--- src/rtl/vc_crossbar_rr_sd_pkg.sv ---
// rtl/vc_crossbar_rr_sd_pkg.sv - shared constants, security labels and width helper for the crossbar
// Contents:
//   VC_CROSSBAR_MAX_PORTS  largest supported port count
//   sec_label_e            L/H label encodings
//   sec_domain_e           per-domain values carried on the domain input
//   idx_nbits()            bits needed to index n items (minimum 1)
package vc_crossbar_rr_sd_pkg;

  localparam int VC_CROSSBAR_MAX_PORTS = 8;

  typedef enum logic [1:0] {
    SEC_L = 2'd0,
    SEC_H = 2'd1
  } sec_label_e;

  typedef enum logic [1:0] {
    DOMAIN_0 = 2'd0,
    DOMAIN_1 = 2'd1,
    DOMAIN_2 = 2'd2,
    DOMAIN_3 = 2'd3
  } sec_domain_e;

  // Also the minimum legal p_dest_nbits for a given port count.
  function automatic int idx_nbits(input int n);
    return (n > 1) ? $clog2(n) : 1;
  endfunction

endpackage

--- src/rtl/vc_rr_arb_sd.sv ---
// rtl/vc_rr_arb_sd.sv - one round-robin arbiter with a registered priority pointer
// Ports:
//   clk, reset  clock, asynchronous active-high reset (pointer -> 0)
//   reqs        request vector, one bit per requester
//   en          advance the pointer past the current winner at the next edge
//   grants      one-hot grant (all zero when nothing requests)
module vc_rr_arb_sd
  import vc_crossbar_rr_sd_pkg::*;
#(
  parameter int p_num_reqs = 3
) (
  input  logic                  clk,
  input  logic                  reset,
  input  logic [p_num_reqs-1:0] reqs,
  input  logic                  en,
  output logic [p_num_reqs-1:0] grants
);

  localparam int PW = idx_nbits(p_num_reqs);

  logic [PW-1:0] ptr;
  logic [PW-1:0] ptr_next;
  logic [PW:0]   sum;
  logic [PW-1:0] idx;
  logic          found;

  // Search starts at ptr and wraps; the one extra sum bit keeps the wrap
  // compare exact for non power-of-two requester counts.
  always_comb begin
    grants   = '0;
    ptr_next = ptr;
    found    = 1'b0;
    sum      = '0;
    idx      = '0;
    for (int k = 0; k < p_num_reqs; k++) begin
      sum = {1'b0, ptr} + (PW+1)'(k);
      if (sum >= (PW+1)'(p_num_reqs)) begin
        sum = sum - (PW+1)'(p_num_reqs);
      end
      idx = sum[PW-1:0];
      if (!found && reqs[idx]) begin
        found       = 1'b1;
        grants[idx] = 1'b1;
        ptr_next    = (idx == PW'(p_num_reqs - 1)) ? '0 : idx + 1'b1;
      end
    end
  end

  always_ff @(posedge clk or posedge reset) begin
    if (reset) begin
      ptr <= '0;
    end else if (en) begin
      ptr <= ptr_next;
    end
  end

endmodule

--- src/rtl/vc_crossbar_rr_sd.sv ---
// rtl/vc_crossbar_rr_sd.sv - NxN val/rdy crossbar, per-output round-robin, one-entry output buffers
// Optional feature macro: VC_CROSSBAR_DOMAIN_SCRUB_EN (clear all buffers on a domain change)
// Ports:
//   clk, reset  clock, asynchronous active-high reset
//   domain      security domain of every payload this cycle
//   in_val/in_rdy/in_dest/in_msg   per-input handshake, destination, payload (packed by port)
//   out_val/out_rdy/out_msg        per-output handshake and payload (packed by port)
//   bad_dest    one-cycle pulse after an out-of-range destination is consumed
module vc_crossbar_rr_sd
  import vc_crossbar_rr_sd_pkg::*;
#(
  parameter int p_nbits      = 32,
  parameter int p_num_ports  = 3,
  parameter int p_dest_nbits = 2
) (
  input  logic                              clk,
  input  logic                              reset,
  input  logic [1:0]                        domain,
  input  logic [p_num_ports-1:0]            in_val,
  output logic [p_num_ports-1:0]            in_rdy,
  input  logic [p_num_ports*p_dest_nbits-1:0] in_dest,
  input  logic [p_num_ports*p_nbits-1:0]    in_msg,
  output logic [p_num_ports-1:0]            out_val,
  input  logic [p_num_ports-1:0]            out_rdy,
  output logic [p_num_ports*p_nbits-1:0]    out_msg,
  output logic                              bad_dest
);

  localparam int N  = p_num_ports;
  localparam int DB = p_dest_nbits;
  localparam int W  = p_nbits;

  generate
    if (N < 2 || N > VC_CROSSBAR_MAX_PORTS || DB < idx_nbits(N)) begin : g_bad_cfg
      $error("vc_crossbar_rr_sd: unsupported p_num_ports/p_dest_nbits combination");
    end
  endgenerate

  // scrub: a domain change clears every buffer and blocks all inputs for one cycle.
  logic scrub;
`ifdef VC_CROSSBAR_DOMAIN_SCRUB_EN
  logic [1:0] domain_q;

  always_ff @(posedge clk or posedge reset) begin
    if (reset) begin
      domain_q <= '0;
    end else begin
      domain_q <= domain;
    end
  end

  assign scrub = (domain != domain_q);
`else
  // Without the scrub feature domain only labels the data; it never affects control.
  assign scrub = 1'b0 & (^domain);
`endif

  logic [N-1:0] reqs [N];     // reqs[j][i]: input i wants output j
  logic [N-1:0] raw_gnt [N];
  logic [N-1:0] gnt [N];
  logic [W-1:0] sel_msg [N];
  logic [N-1:0] can_accept;
  logic [N-1:0] arb_en;
  logic [N-1:0] bad;

  always_comb begin
    for (int i = 0; i < N; i++) begin
      bad[i] = in_val[i] && ({1'b0, in_dest[i*DB +: DB]} >= (DB+1)'(N));
    end
    for (int j = 0; j < N; j++) begin
      can_accept[j] = !out_val[j] || out_rdy[j];
      for (int i = 0; i < N; i++) begin
        reqs[j][i] = in_val[i] && (in_dest[i*DB +: DB] == DB'(j));
      end
    end
  end

  genvar gj;
  generate
    for (gj = 0; gj < N; gj++) begin : g_out
      vc_rr_arb_sd #(
        .p_num_reqs (N)
      ) u_arb (
        .clk    (clk),
        .reset  (reset),
        .reqs   (reqs[gj]),
        .en     (arb_en[gj]),
        .grants (raw_gnt[gj])
      );

      // A grant counts only when the buffer can take the word, so en doubles
      // as "transfer happens at the next edge".
      assign arb_en[gj] = can_accept[gj] && (|reqs[gj]) && !scrub;
      assign gnt[gj]    = arb_en[gj] ? raw_gnt[gj] : '0;
    end
  endgenerate

  always_comb begin
    for (int i = 0; i < N; i++) begin
      in_rdy[i] = bad[i] && !scrub;
      for (int j = 0; j < N; j++) begin
        in_rdy[i] = in_rdy[i] | gnt[j][i];
      end
    end
    for (int j = 0; j < N; j++) begin
      sel_msg[j] = '0;
      for (int i = 0; i < N; i++) begin
        if (gnt[j][i]) begin
          sel_msg[j] = sel_msg[j] | in_msg[i*W +: W];
        end
      end
    end
  end

  always_ff @(posedge clk or posedge reset) begin
    if (reset) begin
      out_val  <= '0;
      out_msg  <= '0;
      bad_dest <= 1'b0;
    end else begin
      bad_dest <= (|bad) && !scrub;
      for (int j = 0; j < N; j++) begin
        if (scrub) begin
          out_val[j]        <= 1'b0;
          out_msg[j*W +: W] <= '0;
        end else if (arb_en[j]) begin
          out_val[j]        <= 1'b1;
          out_msg[j*W +: W] <= sel_msg[j];
        end else if (out_rdy[j]) begin
          out_val[j]        <= 1'b0;
        end
      end
    end
  end

endmodule

--- config.mk ---
export PLATFORM = ihp-sg13g2
export DESIGN_NAME = vc_crossbar_rr_sd
export DESIGN_NICKNAME = d
export VERILOG_FILES = /design/src/rtl/vc_crossbar_rr_sd_pkg.sv /design/src/rtl/vc_rr_arb_sd.sv /design/src/rtl/vc_crossbar_rr_sd.sv
export SDC_FILE = /design/constraint.sdc
export NUM_CORES = 1
export LEC_CHECK = 0
export BUFFER_PORTS_ARGS = -buffer_cell sg13g2_buf_2
export CAP_MARGIN = 10
export CORE_MARGIN = 20
export CORE_UTILIZATION = 35
export DETAILED_ROUTE_END_ITERATION = 12
export SYNTH_ARGS = -nofsm -noshare
export SYNTH_HDL_FRONTEND = slang
export SYNTH_HIERARCHICAL = 1
export SYNTH_SLANG_ARGS = --single-unit
export TNS_END_PERCENT = 20
--- constraint.sdc ---
create_clock -name clk -period 2.5 [get_ports clk]
set_input_delay 0.125 -clock clk [delete_from_list [all_inputs] [get_ports clk]]
set_output_delay 0.125 -clock clk [all_outputs]
set_load 0.02 [all_outputs]
# Word level (Yosys, flattened, before mapping)
# Cells that the tools add are included.
# classes
addsub	24
multipliers	0
div	0
n_lt_le_gt_ge	30
eq_ne	15
n_shift	0
muxes	96
bitwise	21
n_reduce_logical	58
# ops
op	n
2-to-1 mux 32 bit	9
bitwise OR 32 bit	6
2-to-1 mux 2 bit	27
2-to-1 mux 3 bit	12
logical AND 1 bit	30
2-to-1 mux 1 bit	30
< comparator 2 x 3 -> 1 bit, second input constant	9
equality test 2 bit, second input constant	12
adder 2 x 1 -> 2 bit, second input constant	9
binary-select mux 1 bit (select 2 bit)	9
demux 1 bit (select 2 bit)	9
>= comparator 2 x 1 -> 1 bit, second input constant	9
>= comparator 3 x 2 -> 1 bit, second input constant	6
bitwise OR 3 bit	6
subtractor 2 bit, second input constant	9
>= comparator 2 bit, second input constant	6
OR reduction 3 bit	4
adder 2 x 1 -> 3 bit, second input constant	3
adder 2 x 2 -> 3 bit, second input constant	3
logical NOT 1 bit	9
bitwise OR 1 bit	9
nonzero test 3 bit	3
equality test 2 x 1 -> 1 bit, second input constant	3
logical NOT 2 bit	3
3 further kinds	9
# word_totals
register_bits	106
latch_bits	0
ramBits	0
rom_bits	0
output_inout_bits	103
n_memories	0

# Depth between registers and ports, before layout
# Gate-level depths: netlist (run 1).
# depth
ltp_word	17
mapped_depth	12
ltp_nobuf	9

# By module
# The synthesis (run 1) kept the hierarchy.
# by_module_without_submodules
mod	n_inst	cells_each	area_per_inst_um2
vc_crossbar_rr_sd	1	602	10434.5
vc_rr_arb_sd	3	30	364.6

# Worst setup path before layout (run 1)
# Ideal clock, no wire load.
# synth_timing
kind	input-to-output
from	in in_dest[5]
to	out in_rdy[0]
arrival_ps	1140
required_ps	2375
path_slack_ps	1235
path_stages	11
n_path_buf	3
path_cell_list	inv_1 -> nand3b_1 -> buf_1 -> inv_1 -> or2_1 -> a221oi_1 -> buf_1 -> buf_1 -> nand2_1 -> a21oi_1 -> or3_1
# synth_lines
element	line	source
start, declared	vc_crossbar_rr_sd.sv:21	input logic [p_num_ports*p_dest_nbits-1:0] in_dest,
end, declared	vc_crossbar_rr_sd.sv:20	output logic [p_num_ports-1:0] in_rdy,

==> impl_metrics.csv, run 1 <==
group,metric,value,unit
run_status,status,"finished with violations",
run_status,violations,"max-fanout violations",
cts,cts_tree,"done",
synth,netlist_area,11500,µm²
critical_path,cp-start-kind,"flip-flop",
final_layout,nNetsFinal,1060,
cts,postCtsSetupRepairBufs,0,
placement,gp_congestion,0.548,
grt,grtUsagemetal3,14.8,%
final_layout,drive_gt1_share,26.2,%
cts,clock_tree.root_cell,"buf_8",
floorplanning,nWellTaps,0,
sta,clock_skew,0.00369,ns
cts,post_cts_resized,0,
floorplanning,dieArea,49100,µm²
power_and_ir_drop,p_leak,1220,nW
floorplanning,std_cell_rows,47,
grt,grt.overflow.total,0,
power_and_ir_drop,cellPowerDensity,392,nW/µm²
min_path,hold_path.class,"in2reg",
sta,hold_viol,0,
floorplanning,io_pins,215,
floorplanning,die_w,222,µm
critical_path,cp.required,2.38,ns
route,ant_nets,0,
route,route.metal3.wl,15600,µm
grt,track_usage,8.51,%
cts,cts_sinks,106,
synth,synth_fp_nets,804,
cts,cts.htree.levels,4,
route,via_per_inst,6.13,
sta,tightest_slew,0.634,ns
floorplanning,die_h,222,µm
floorplanning,initial_core_util,35.9,%
placement,port_buffers,212,
critical_path,slowest_stage,"a221oi_1",
grt,grt_util_metal2,19.6,%
final_layout,final_common_cell,"buf_2",
grt,gr-usage-metal4,0.0724,%
job,cap_violations,0,
route,dr_wl_metal4,847,µm
placement,post_dp_cell_area,13200,µm²
synth,seq_area_frac_synth,45.0,%
final_layout,n_antenna_cell,0,
critical_path,crit_top_cell,"nand2_1",
route,drt_iter0_drc,321,
grt,antenna_found_initial,0,
cts,path_clk_slew,0.03,ns
route,num_vias,5840,
grt,grt_max_degree,17,
synth,ys_types,25,
cts,clockBufferDepth,2,
grt,grt_pass1_wl,46000,µm
grt,grt_busiest_layer,"Metal2",
sta,fin_crit_sh,80.5,%
critical_path,reg2reg_from,"g_out[2].u_arb/ptr[1]",
placement,dpl.hpwl,25700,µm
power_and_ir_drop,vdd_drop_max,5.90,mV
critical_path,ff2ff_setup_slack,0.71,ns
critical_path,crit_arrival,1.89,ns
sta,setup_tns,0,ns
synth,syn_area_per_cell,16.7,µm²
sta,fmax,0.497,GHz
critical_path,crit_path_end_kind,"output port",
critical_path,worst_r2r_path_depth,9,
critical_path,worstSetupEndpoint,"in_rdy[1]",
sta,finalMaxSlewViolations,0,
final_layout,final_cell_mix,"224 x buf_2, 213 x nand2_1, 106 x dfrbpq_1",
final_layout,area.growth.synth_to_final,21.3,%
cts,ctsHoldBuffers,0,
sta,finalCriticalPeriod,2.01,ns
final_layout,design_area,14000,µm²
route,finalWirelength,32200,µm
grt,grt_pass1_vias,6089,
synth,synthCells,692,
route,detail_route.wl_per_cell,33.8,µm
critical_path,crit_path_max_fanout,8,
synth,synth-seq-cells,106,
route,drt_first_pass_iters,5,
cts,insertion_delay,0.30,ns
route,drt-metal2-wl,15700,µm
sta,drv_fanout,1,
critical_path,cpPeakStageDelay,0.42,ns
sta,rsz0062_at_grt,"no",
critical_path,path_cells,"buf_1, nand2_1, nand2_1, a221oi_1, buf_1, nand2_1, o21ai_1, or3_1, buf_2",
route,drcViolationCount,0,
critical_path,worstSetupStartpoint,"g_out[1].u_arb/ptr[1]",
sta,finalSetupViolations,0,
sta,slew_headroom,74.7,%
floorplanning,coreArea,32100,µm²
synth,yosys_warnings,6,
critical_path,critPathKind,"reg2out",
min_path,hold_path_depth,3,
cts,cts_buffers,17,
critical_path,r2r_end,"out_msg[92]",
critical path, delay by kind of cell, from the launching register on:
| family | cells | cell delay, ns |
|---|---|---|
| buf+inv | 3 | 0.54 |
| simple gates | 4 | 0.33 |
| flops | 1 | 0.20 |
| compound gates | 2 | 0.52 |
stage by stage:
step	instances	utilization [%]	power (mW)	setup WS, ns	hold slack [ns]
finish	952	43.5	5.49	0.489	0.0567
floorplan	692	-	3.64	0.445	0.255
global route	952	43.5	5.69	0.306	0.0695
detailed placement	929	41.1	4.04	0.620	0.309
CTS	952	43.5	5.53	0.439	0.0398
global placement	929	41.1	4.02	0.662	0.309
how the worst min path moves through the flow:
| stage | start | endpoint | slack, ns |
|---|---|---|---|
| after detailed placement | out_msg[17] | out_msg[17] | 0.31 |
| after CTS | in_val[2] | bad_dest | 0.04 |
| after global placement | out_msg[42] | out_msg[42] | 0.31 |
| after floorplan | in_dest[0] | bad_dest | 0.25 |
| final | in_val[2] | bad_dest | 0.06 |
| after global routing | reset | g_out[2].u_arb/ptr[0] | 0.07 |
synth_stat cells:
master | instances | area, µm²
inv_1 | 30 | 163
buf_16 | 9 | 408
buf_4 | 2 | 29.0
nor2b_2 | 5 | 63.5
nor2_1 | 6 | 43.5
a21o_1 | 3 | 38.1
mux2_2 | 3 | 59.9
nor2b_1 | 15 | 136
a21oi_1 | 6 | 54.4
or2_1 | 3 | 27.2
nand2b_1 | 5 | 45.4
o21ai_1 | 17 | 154
mux2_1 | 93 | 1690
dfrbpq_1 | 106 | 5190
or4_1 | 1 | 14.5
and3_1 | 2 | 25.4
nand3_1 | 6 | 54.4
or3_1 | 2 | 25.4
a221oi_1 | 6 | 87.1
buf_8 | 6 | 142
and2_1 | 5 | 45.4
nand2_1 | 213 | 1550
buf_1 | 37 | 269
nand3b_1 | 7 | 88.9
a22oi_1 | 104 | 1130
where the power goes:
group / total, mW / switching (mW) / internal, mW
sequential: 2.86 / 0.123 / 2.74
combinational: 1.14 / 0.629 / 0.513
clock: 1.48 / 0.514 / 0.965
total: 5.49 / 1.27 / 4.22
flip-flops by register name, indices dropped and copies added, names as in the netlist:
name             flops
bad_dest             1
g_out.u_arb/ptr      6
out_val              3
out_msg             96
routing by layer:
layer	part of all wire [%]	vias to the layer above
Metal5	0	-
Metal4	2.6	0
Metal3	49	134
Metal2	49	2713
Metal1	-	2993
final cells by class:
cell class	count	area (µm²)
Clock buffer	17	749
Clock inverter	6	32.7
Fill cell	1993	18200
Inverter	30	163
Multi-Input combinational cell	502	5330
Sequential cell	106	5190
Timing Repair Buffer	291	2520
logic make-up (layout without fill, tap and decap cells):
logic type	after synthesis	count (layout)	share of synthesized area, %
simple gates	270	270	18.4
compound gates	136	136	12.7
flops	106	106	45.0
mux	96	96	15.2
buf+inv	84	344	8.77
Power figures use the tool's default switching activity.
==> run 2: changes to the inputs <==
clock period = 1.93 ns   (was 2.5 ns; I/O delays follow)
==> impl_metrics.csv, run 2 (synthesized netlist as in run 1, its figures left out) <==
group,metric,value,unit
route,detail_route.wl_per_cell,33.2,µm
sta,clock_skew,0.0156,ns
grt,grt_busiest_layer,"Metal2",
min_path,hold_path_depth,3,
route,via_per_inst,6.23,
critical_path,ff2ff_setup_slack,0.41,ns
cts,cts_buffers,17,
floorplanning,io_pins,215,
sta,hold_viol,0,
sta,fin_crit_sh,90.5,%
floorplanning,die_h,222,µm
final_layout,reg.largest.list,"out_msg x96, g_out.u_arb/ptr x6, out_val x3",
min_path,hold_start,"in_val[2]",
critical_path,reg2reg_from,"g_out[2].u_arb/ptr[1]",
floorplanning,std_cell_rows,47,
grt,grt.overflow.total,0,
final_layout,final_common_cell,"buf_2",
final_layout,final_cell_mix,"223 x buf_2, 213 x nand2_1, 106 x dfrbpq_1",
placement,placed_cells,940,
route,num_vias,6001,
power_and_ir_drop,vdd_drop_max,6.41,mV
route,drcViolationCount,0,
sta,tightest_slew,0.309,ns
sta,setup_tns,0,ns
placement,pre_cts_slack,0.329,ns
final_layout,area.growth.synth_to_final,22.7,%
floorplanning,dieArea,49100,µm²
min_path,hold-path-endpoint,"bad_dest",
cts,clock_tree.root_cell,"buf_8",
floorplanning,coreArea,32100,µm²
final_layout,regMostFlops,"out_msg",
grt,grt_util_metal2,20.7,%
grt,track_usage,8.56,%
cts,insertion_delay,0.31,ns
grt,grt_pass1_wl,46800,µm
final_layout,largest_reg_flops,96,
cts,cts_tree,"done",
critical_path,cp-start-kind,"flip-flop",
cts,cts.htree.levels,4,
floorplanning,nWellTaps,0,
critical_path,crit_arrival,1.65,ns
route,finalWirelength,32000,µm
run_status,violations,"max-fanout violations",
route,drt_iter0_drc,364,
critical_path,cp.required,1.83,ns
critical_path,crit_path_max_fanout,7,
floorplanning,die_w,222,µm
final_layout,final_cells,963,
grt,grt_max_degree,17,
cts,path_clk_slew,0.03,ns
route,ant_nets,0,
final_layout,n_antenna_cell,0,
grt,grtUsagemetal3,14.2,%
cts,cts_sinks,106,
min_path,hold_path.class,"in2reg",
final_layout,nNetsFinal,1071,
sta,fmax,0.573,GHz
sta,finalCriticalPeriod,1.75,ns
final_layout,drive_gt1_share,26.8,%
critical_path,crit_path_end_kind,"output port",
power_and_ir_drop,cellPowerDensity,504,nW/µm²
sta,setup_ws,0.184,ns
grt,antenna_found_initial,0,
floorplanning,initial_core_util,35.9,%
cts,clockBufferDepth,2,
power_and_ir_drop,p_leak,1210,nW
sta,rsz0062_at_grt,"no",
grt,grt_pass1_vias,6155,
placement,gp_congestion,0.556,
route,drt_first_pass_iters,5,
power_and_ir_drop,finalPower,7.13,mW
run_status,status,"finished with violations",
critical_path,critPathKind,"reg2out",
critical_path,worst_r2r_path_depth,9,
sta,finalMaxSlewViolations,0,
sta,finalSetupViolations,0,
critical_path,r2r_end,"out_msg[89]",
grt,gr-usage-metal4,0,%
job,cap_violations,0,
placement,dpl.hpwl,25900,µm
sta,slew_headroom,87.7,%
placement,port_buffers,212,
sta,drv_fanout,1,
-- run 2: cell count changes in the layout (fill, tap and decap cells not counted), sizes merged --
cell  previous run  this run
buf            308       319
-- run 2: timing repair --
item | CTS | global route
setup endpoints to repair | 0 | 1
gates resized for setup | 0 | 1
hold buffers | 0 | 0
setup buffers | 0 | 0
hold endpoints to repair | 0 | 0
-- run 2: layout make-up --
class | instances | area [µm²]
inverter | 30 | 165
multi-input combinational | 502 | 5330
fill | 1950 | 18000
sequential | 106 | 5190
clock buffer | 17 | 749
clock inverter | 6 | 32.7
timing repair buffer | 302 | 2680
-- run 2: stage by stage --
stage | util, % | hold WS [ns] | instance area (µm²)
6_report | 44.0 | 0.0248 | 14100
3_5_place_dp | 41.6 | 0.309 | 13400
3_3_place_gp | 41.6 | 0.308 | 13400
4_1_cts | 44.0 | 0.0105 | 14100
2_1_floorplan | - | 0.226 | 11500
5_1_grt | 44.0 | 0.0395 | 14100
-- run 2: how the worst max path moves through the flow --
stage / slack [ns] / end / startpoint
final: 0.18 / in_rdy[0] / g_out[2].u_arb/ptr[1]
after global placement: 0.34 / out_msg[79] / in_dest[0]
after detailed placement: 0.33 / out_msg[76] / in_dest[0]
after floorplan: 0.72 / in_rdy[0] / in_dest[5]
after global routing: 0.07 / in_rdy[0] / g_out[2].u_arb/ptr[1]
after CTS: 0.12 / in_rdy[0] / g_out[2].u_arb/ptr[1]
-- run 2: routing by layer --
layer / routed length [µm] / vias up
Metal1: - / 3029
Metal4: 959 / 4
Metal2: 16000 / 2804
Metal5: 39 / -
Metal3: 15000 / 164
-- run 2: worst max-delay path, cell delays in order, from the launching register on --
cell	delay, ns
dfrbpq_1	0.21
buf_1	0.16
nor2b_1	0.08
a221oi_1	0.26
buf_2	0.21
buf_1	0.13
nand2_1	0.06
nor2_1	0.06
or3_1	0.10
buf_2	0.10
-- run 2: where the power goes --
group	switching, mW	internal, mW	total, mW
clock network	0.673	1.25	1.92
logic	0.805	0.678	1.48
registers	0.169	3.55	3.72
total	1.65	5.48	7.13
